$ cat src/rtl/alu_pkg.sv
// alu_pkg: opcode encodings shared by the ALU and its users
package alu_pkg;
  localparam int ALU_SEL_W = 3;
  localparam logic [ALU_SEL_W-1:0] OP_ADD = 3'b000;
  localparam logic [ALU_SEL_W-1:0] OP_SUB = 3'b001;
  localparam logic [ALU_SEL_W-1:0] OP_AND = 3'b010;
  localparam logic [ALU_SEL_W-1:0] OP_OR  = 3'b011;
  localparam logic [ALU_SEL_W-1:0] OP_XOR = 3'b100;
  localparam logic [ALU_SEL_W-1:0] OP_NOT = 3'b101;
  localparam logic [ALU_SEL_W-1:0] OP_SHL = 3'b110;
  localparam logic [ALU_SEL_W-1:0] OP_SHR = 3'b111;
endpackage

$ cat src/rtl/alu_addsub.sv
// alu_addsub: single carry chain adder/subtractor, carry is borrow when subtracting
module alu_addsub #(
  parameter int WIDTH = 4
) (
  input  logic [WIDTH-1:0] a,
  input  logic [WIDTH-1:0] b,
  input  logic             sub,
  output logic [WIDTH-1:0] sum,
  output logic             carry
);
  logic [WIDTH:0] r;
  assign r = {1'b0, a} + {1'b0, b ^ {WIDTH{sub}}} + {{WIDTH{1'b0}}, sub};
  assign sum = r[WIDTH-1:0];
  assign carry = r[WIDTH] ^ sub;
endmodule

$ cat src/rtl/alu.sv
// alu: registered arithmetic/logic unit with one-cycle latency
module alu
  import alu_pkg::*;
#(
  parameter int WIDTH = 4
) (
  input  logic                 clk,
  input  logic                 rst,
  input  logic [WIDTH-1:0]     A,
  input  logic [WIDTH-1:0]     B,
  input  logic [ALU_SEL_W-1:0] ALU_Sel,
  output logic [WIDTH-1:0]     ALU_Out,
  output logic                 CarryOut
);
  logic [WIDTH-1:0] sum;
  logic             carry;
  logic [WIDTH-1:0] res;
  logic             c;
  alu_addsub #(.WIDTH(WIDTH)) u_addsub (
    .a(A),
    .b(B),
    .sub(ALU_Sel == OP_SUB),
    .sum(sum),
    .carry(carry)
  );
  always_comb begin
    res = '0;
    c = 1'b0;
    case (ALU_Sel)
      OP_ADD, OP_SUB: {c, res} = {carry, sum};
      OP_AND:         res = A & B;
      OP_OR:          res = A | B;
      OP_XOR:         res = A ^ B;
      OP_NOT:         res = ~A;
      OP_SHL:         {c, res} = {A, 1'b0};
      OP_SHR:         {res, c} = {1'b0, A};
      default: begin
        res = '0;
        c = 1'b0;
      end
    endcase
  end
  always_ff @(posedge clk) begin
    if (rst) begin
      ALU_Out <= '0;
      CarryOut <= 1'b0;
    end else begin
      ALU_Out <= res;
      CarryOut <= c;
    end
  end
endmodule

$ cat config.mk
export PLATFORM = ihp-sg13g2
export DESIGN_NAME = alu
export DESIGN_NICKNAME = d
export VERILOG_FILES = /design/src/rtl/alu_pkg.sv /design/src/rtl/alu_addsub.sv /design/src/rtl/alu.sv
export SDC_FILE = /design/constraint.sdc
export NUM_CORES = 1
export LEC_CHECK = 0
export BUFFER_PORTS_ARGS = -buffer_cell sg13g2_buf_2
export CAP_MARGIN = 20
export CORE_AREA = 18 18 81 84
export DETAILED_ROUTE_END_ITERATION = 6
export DIE_AREA = 0 0 99 102
export SLEW_MARGIN = 20
export SYNTH_ARGS = -nofsm -noshare
export SYNTH_HDL_FRONTEND = slang
export SYNTH_SLANG_ARGS = --single-unit
$ cat constraint.sdc
create_clock -name clk -period 2.93 [get_ports clk]
set_clock_uncertainty 0.05 [all_clocks]
set_input_delay 0.586 -clock clk [delete_from_list [all_inputs] [get_ports clk]]
set_output_delay 0.586 -clock clk [all_outputs]
set_load 0.01 [all_outputs]
==> reports/results.ini, run 1 <==
[status]
status = finished clean

[place]
hpwl_um = 2410
io_buffers = 17
placed_cells = 141
place.gp.congestion = 0.470

[floorplanning]
start_util_pct = 34.9
pin_count = 18
placementRows = 17
well_tap_count = 0
dieArea_mm2 = 0.0101
fp.dieW_um = 99
die-height_um = 102
core-area_mm2 = 0.00401

[power_and_ir_drop]
pwr-share-comb_pct = 34.8
ir_drop_uv = 318
power_density_mw_per_mm2 = 132
power.switching_uw = 59.1
clockPowerShare_pct = 17.8
netSwitchingFraction_pct = 27.9
p_leak_uw = 0.154
seq_power_share_pct = 47.4
fin_total_pwr_uw = 212
internal-power_uw = 152

[timing]
slew_viol_final = 0
rsz0062_at_grt = false
hold_violations = 0
whs_ns = 0.551
relSlewSlack_pct = 92.8
tightest_slew_ns = 0.180
setup_tns_ns = 0
setup_viol = 0
clock.fmax_mhz = 531
min_period_over_period_pct = 64.2
min_period_ns = 1.88
drv_fanout = 0

[route]
vias_per_cell = 5.98
vias = 867
wirelength_um = 2950
drtIter0Drc = 59
drtAntennaViolNets = 0
wl_per_cell_um = 20.4
drt_first_pass_iters = 4
post-route-drc-count = 0

[final_layout]
multiInputGateArea_mm2 = 0.00105
fin_nets = 159
syn_to_final_growth_pct = 14.3
layout_commonest_cell = buf_2
final-seq-area_um2 = 245
fin_cells = 145
antennaDiodeCount = 0
mostFrequentLayoutCells = buf_2 (20), o21ai_1 (13), nand2_1 (12)
fillers = 278
final_layout_size_suffix_gt1_share_pct = 15.9

[synth]
yosysTopAreaCell = dfrbpq_1
synth_top_area_share_pct = 17.5
netlist_area_mm2 = 0.00140
synth_seq_cells = 5
synth_comb_area_leader = simple AND/OR/NAND/NOR gates
syn_area_per_cell_um2 = 11.6
ys.flop_type = dfrbpq_1
muxShareOfSynthArea_pct = 6.49
synth_compound_area_share_pct = 22.6
synth_cell_types = 29
yosys.area_share.simple_pct = 37.0
synth_top_cells_by_area = dfrbpq_1 (18%), o21ai_1 (8.4%), xnor2_1 (7.3%)
syn_inst = 121
ys_seq_area_share_pct = 17.5
synth_xor_xnor_area_share_pct = 9.34
yosysWarnings = 1

[grt]
grt_antenna_before_repair = 0
grt_max_degree = 9
grt_pass1_wl_um = 5250
grt_pass1_vias = 913
track_usage_pct = 4.43
overflow = 0

[clock_network]
cts_sinks = 5
holdBufCountCts = 0
clk_path_buf_depth = 2
cts_buffers = 3
postCtsSetupRepairBufs = 0
cts_resized = 0
h-tree-depth = 1
cts_tree = built
cts_root_buffer = buf_2
clk_pin_slew_ns = 0.04

[setup_path]
critPathKind = primary input to flip-flop
end_kind = flip-flop
worst-path-max-fanout = 8
cp.arrival_ns = 1.85
cp-start-kind = primary input
required_ns = 2.90

[hold_path]
min_path_cells = 2
hp-class = primary input to flip-flop

[run]
maxCapViolations = 0

[kinds of logic after synthesis]
kind of cell / after synthesis
other: 1
AO/OA/AOI/OAI: 32
AND/OR/NAND/NOR: 56
XOR/XNOR: 9
flip-flops: 5
buffers and inverters: 13
multiplexers: 5
[synthesized netlist by cell type (all sizes together) (4+ instances only)]
library cell / instances
a21oi: 10
a22oi: 6
buf: 7
dfrbpq: 5
inv: 6
mux2: 5
nand2: 13
nand2b: 7
nand3: 8
nand4: 4
nor2: 6
nor2b: 7
o21ai: 13
xnor2: 7
[worst max-delay path, stage by stage]
cell and delay [ns]:
buf_2 0.10, buf_1 0.18, buf_1 0.20, inv_1 0.18, o21ai_1 0.13, a22oi_1 0.13, nor4_2 0.12, mux2_1 0.19
nand3_1 0.03
[metrics by stage]
| step | cell area [um^2] | util [%] | setup slack [ns] |
|---|---|---|---|
| finish | 1600 | 39.9 | 1.05 |
| global route | 1600 | 39.9 | 0.947 |
| CTS | 1600 | 39.9 | 1.06 |
| detailed placement | 1570 | 39.0 | 0.918 |
| global placement | 1570 | 39.0 | 0.927 |
| floorplan | 1430 | - | 1.41 |
[flip-flops by register name, summed over array words and instances, names as in the netlist]
register  count
ALU_Out       4
CarryOut      1
[routing by layer]
layer	part of all wire [%]	GRT usage [%]	wire length (um)	up-vias
Metal1	-	-	-	469
Metal2	53	11.6	1570	386
Metal3	44	6.65	1310	12
Metal4	2.6	0	76	0
Metal5	0	0	0	-
[worst paths after layout]
path	start	endpoint	slack (ns)
max	ALU_Sel[0]	CarryOut	1.05
min	rst	ALU_Out[2]	0.55
[power by group through the flow]
stage	Clock, uW	Combinational, uW	Sequential, uW
4_1_cts	39.2	73.4	100
6_report	37.7	73.6	100
5_1_grt	43.3	82.7	101
3_5_place_dp	0	73.0	101
2_1_floorplan	0	48.1	103
3_3_place_gp	0	72.6	101
[layout make-up]
class	count	share of cell area, %
tie cells	5	2.27
repair buffers	23	12.4
multi-input cells	102	65.9
inverters	6	2.04
clock inverters	1	0.341
clock buffers	3	1.70
flip-flops and latches	5	15.3
Power figures use the tool's default switching activity.
==> inputs of run 2 (changes only) <==
==> constraint.sdc (replaced) <==
create_clock -name clk -period 1.6 [get_ports clk]
set_clock_uncertainty 0.05 [all_clocks]
set_input_delay 0.32 -clock clk [delete_from_list [all_inputs] [get_ports clk]]
set_output_delay 0.32 -clock clk [all_outputs]
set_load 0.01 [all_outputs]
==> reports/results.ini, run 2 (same netlist as run 1, synthesis figures left out) <==
[status]
status = finished clean

[setup_path]
critPathKind = primary input to flip-flop
required_ns = 1.57
worst-path-max-fanout = 8
cp_slowest_cell = or2_1
crit_chain = buf_2 > or2_1 > o21ai_1 > a22oi_1 > nor4_2 > mux2_1 > nand3_1
endpoint = CarryOut
cpPeakStageDelay_ns = 0.19
cp.arrival_ns = 1.30
cp-start-kind = primary input
cp-startpoint = ALU_Sel[2]
end_kind = flip-flop

[final_layout]
layout_commonest_cell = buf_2
max_flop_register = ALU_Out
top_regs = ALU_Out: 4 flops, CarryOut: 1 flops
fin_area_mm2 = 0.00161
multiInputGateArea_mm2 = 0.00105
final-seq-area_um2 = 245
largest_reg_flops = 4
fillers = 283
final_layout_size_suffix_gt1_share_pct = 15.8
syn_to_final_growth_pct = 14.8
fin_nets = 160
fin_util_pct = 40.0
antennaDiodeCount = 0
mostFrequentLayoutCells = buf_2 (20), o21ai_1 (13), nand2_1 (12)

[clock_network]
clk_path_buf_depth = 2
h-tree-depth = 1
cts_root_buffer = buf_2
cts_buffers = 3
postCtsSetupRepairBufs = 0
cts_tree = built
cts_resized = 0
holdBufCountCts = 0
clk_pin_slew_ns = 0.03
cts_sinks = 5

[timing]
relSlewSlack_pct = 92.8
min_period_over_period_pct = 83.6
setup_tns_ns = 0
hold_violations = 0
min_period_ns = 1.34
tightest_slew_ns = 0.180
clock.fmax_mhz = 748
rsz0062_at_grt = false
drv_fanout = 0
slew_viol_final = 0
setup_viol = 0

[place]
place.gp.congestion = 0.475
io_buffers = 17
hpwl_um = 2460
placed_area_mm2 = 0.00157

[grt]
grt_pass1_vias = 874
grt_antenna_before_repair = 0
track_usage_pct = 4.20
grt_max_degree = 9
grt_pass1_wl_um = 4900
overflow = 0

[hold_path]
hp-class = primary input to flip-flop

[route]
drtAntennaViolNets = 0
wl_per_cell_um = 20.6
drt_first_pass_iters = 4
vias_per_cell = 6.29
wirelength_um = 3000
vias = 918
drtIter0Drc = 75
post-route-drc-count = 0

[power_and_ir_drop]
power_density_mw_per_mm2 = 241
p_leak_uw = 0.153
ir_drop_uv = 767

[floorplanning]
fp.dieW_um = 99
die-height_um = 102
dieArea_mm2 = 0.0101
well_tap_count = 0
start_util_pct = 34.9
placementRows = 17
pin_count = 18
core-area_mm2 = 0.00401

[run]
maxCapViolations = 0

-- run 2: changes by cell type in the layout (fill, tap and decap cells not counted), sizes merged --
cell  before  now
buf       26   27
-- run 2: critical path, delay by kind of cell --
kind,cells,cell delay [ns]
compound gates,2,0.35
simple gates,3,0.35
buf+inv,1,0.10
mux,1,0.19
-- run 2: worst min-delay path by stage --
stage	from	end	slack (ns)	cells past startpoint
2_1_floorplan	rst	ALU_Out[1]	0.32	1
3_3_place_gp	rst	ALU_Out[2]	0.45	2
3_5_place_dp	rst	ALU_Out[2]	0.45	2
4_1_cts	rst	ALU_Out[2]	0.30	2
5_1_grt	rst	ALU_Out[2]	0.30	2
6_report	rst	ALU_Out[2]	0.30	2
-- run 2: report_power, final --
group / internal (uW) / total [uW] / switching (uW)
registers: 183 / 184 / 1.36
clock network: 38.5 / 67.1 / 28.4
logic: 58.5 / 136 / 77.3
-- run 2: metrics by stage --
step           power, uW  setup slack [ns]  hold slack, ns  std cells
6_report             387             0.262           0.304        146
3_5_place_dp         320             0.139           0.448        142
2_1_floorplan        276             0.344           0.323        125
5_1_grt              409             0.186           0.299        146
4_1_cts              388             0.280           0.298        146
3_3_place_gp         318             0.163           0.445        142
-- run 2: metal layers --
metal | wire, um | global-route usage, %
Metal2 | 1560 | 11.0
Metal3 | 1340 | 6.28
Metal4 | 98 | 0
Metal5 | 0 | 0
-- run 2: area by class of cell --
cell class                      count  area share, %
Multi-Input combinational cell    102           65.6
Sequential cell                     5           15.3
Timing Repair Buffer               24           12.8
Inverter                            6           2.03
Tie cell                            5           2.26
Clock buffer                        3           1.69
Clock inverter                      1          0.339
==> inputs of run 3 (changes only) <==
--- a/config.mk
+++ b/config.mk
@@ -5,6 +5,7 @@
 export SDC_FILE = /design/constraint.sdc
 export NUM_CORES = 1
 export LEC_CHECK = 0
+export ABC_AREA = 1
 export BUFFER_PORTS_ARGS = -buffer_cell sg13g2_buf_2
 export CAP_MARGIN = 20
 export CORE_AREA = 18 18 81 84
==> constraint.sdc (replaced) <==
create_clock -name clk -period 1.2 [get_ports clk]
set_clock_uncertainty 0.05 [all_clocks]
set_input_delay 0.24 -clock clk [delete_from_list [all_inputs] [get_ports clk]]
set_output_delay 0.24 -clock clk [all_outputs]
set_load 0.01 [all_outputs]
==> reports/results.ini, run 3 <==
[floorplanning]
die-height_um = 102
fp.dieW_um = 99
core-area_mm2 = 0.00401
start_util_pct = 25.7
dieArea_mm2 = 0.0101
pin_count = 18
placementRows = 17
well_tap_count = 0

[route]
drtIter0Drc = 51
vias_per_cell = 5.34
wirelength_um = 2590
metal2Wirelength_um = 1410
routed-wl-metal4_um = 113
wl_metal3_um = 1060
drtAntennaViolNets = 0
post-route-drc-count = 0
vias = 747
drt_first_pass_iters = 4
wl_per_cell_um = 18.5

[grt]
grt_pass1_vias = 717
grt_antenna_before_repair = 0
track_usage_pct = 3.80
grt_max_degree = 9
overflow = 0
grt_pass1_wl_um = 4330

[place]
placed_cells = 134
post-place-ws_ns = -0.186
place.gp.congestion = 0.490
hpwl_um = 2280
io_buffers = 17

[final_layout]
largest_reg_flops = 4
final_layout_size_suffix_gt1_share_pct = 21.4
top_regs = ALU_Out: 4 flops, CarryOut: 1 flops
fin_util_pct = 36.2
antennaDiodeCount = 0
multiInputGateArea_um2 = 697
layout_commonest_cell = buf_1
max_flop_register = ALU_Out
fin_nets = 154
fillers = 279
final-seq-area_um2 = 245
mostFrequentLayoutCells = buf_1 (22), buf_2 (18), inv_1 (15)
syn_to_final_growth_pct = 40.6
fin_cells = 140

[synth]
syn_inst = 94
netlist_area_mm2 = 0.00103
yosysMostFrequentCell = inv_1
synth_top_area_share_pct = 23.7
ys.flop_type = dfrbpq_1
synth_seq_cells = 5
yosysTopAreaCell = dfrbpq_1
synth_top_cells_by_area = dfrbpq_1 (24%), nand2_1 (9.1%), inv_1 (7.4%)
yosys-top-cells-count = inv_1 (14), nand2_1 (13), a21oi_1 (8), nand3_1 (8), o21ai_1 (8)
synth_cell_types = 20
ys_seq_area_share_pct = 23.7
yosysWarnings = 1
syn_area_per_cell_um2 = 11.0

[timing]
relSlewSlack_pct = 90.6
min_period_ns = 1.21
min_period_over_period_pct = 101
fin_ws_ns = -0.0104
hold_violations = 0
tightest_slew_ns = 0.235
clock.fmax_mhz = 826
drv_fanout = 0
slew_viol_final = 0
setup_viol = 2
rsz0062_at_grt = true

[setup_path]
cp.arrival_ns = 1.18
end_kind = flip-flop
critPathKind = primary input to flip-flop
cp-start-kind = primary input
required_ns = 1.17
worst-path-max-fanout = 4

[clock_network]
h-tree-depth = 1
cts_tree = built
cts_sinks = 5
clk_pin_slew_ns = 0.03
cts_root_buffer = buf_2
holdBufCountCts = 0
clk_path_buf_depth = 2
cts_buffers = 3

[status]
violations = setup timing
status = complete, but fails checks

[power_and_ir_drop]
ir_drop_uv = 1410
power_density_mw_per_mm2 = 336
p_leak_uw = 0.165

[run]
maxCapViolations = 0

[hold_path]
hp-class = primary input to flip-flop

## run 3: worst paths after layout
check	start	endpoint	cells past startpoint
worst max-delay path	ALU_Sel[1]	ALU_Out[3]	10
worst min-delay path	rst	ALU_Out[2]	2
## run 3: logic make-up (layout without fill, tap and decap cells)
family,Yosys count,in the layout,synth area share [%]
other,1,5,0.703
AND/OR/NAND/NOR,46,46,39.0
buffers and inverters,15,57,8.79
XOR/XNOR,4,4,5.62
AO/OA/AOI/OAI,23,23,22.1
flip-flops,5,5,23.7
## run 3: worst max-delay path: stages
cell	delay [ns]
buf_16	0.06
nor2_2	0.08
nand2_2	0.09
xnor2_1	0.13
xnor2_1	0.12
o21ai_1	0.15
buf_1	0.10
nor2_1	0.03
nand3b_1	0.10
a21oi_1	0.07
## run 3: timing repair
| item | CTS | global route |
|---|---|---|
| setup endpoints to repair | 2 | 4 |
| resized for setup | 3 | 2 |
| setup buffers | 2 | 0 |
| pin swaps | 2 | 0 |
## run 3: final cells by class
class	instances	share of cell area, %
inverters	14	5.25
multi-input cells	73	48.0
repair buffers	39	25.1
clock inverters	1	0.375
clock buffers	3	1.88
tie cells	5	2.50
flip-flops and latches	5	16.9
## run 3: power by group
group	switching [uW]	internal (uW)
registers	1.62	241
clock network	38.2	51.4
logic	84.0	71.3
## run 3: layer usage
| layer | global-route usage, % | share of wire, % | vias up |
|---|---|---|---|
| Metal1 | - | - | 407 |
| Metal2 | 10.4 | 54 | 314 |
| Metal3 | 5.28 | 41 | 26 |
| Metal4 | 0 | 4.4 | 0 |
| Metal5 | 0 | 0 | - |
## run 3: metrics by stage
step                      total power, uW  setup TNS [ns]  instance area [um^2]  hold slack [ns]
after floorplan                       326         -0.0533                  1070            0.243
after global placement                383          -0.177                  1350            0.343
after detailed placement              389          -0.428                  1350            0.339
after CTS                             489         -0.0183                  1440            0.193
after global routing                  521          -0.176                  1450            0.202
final                                 488         -0.0184                  1450            0.196
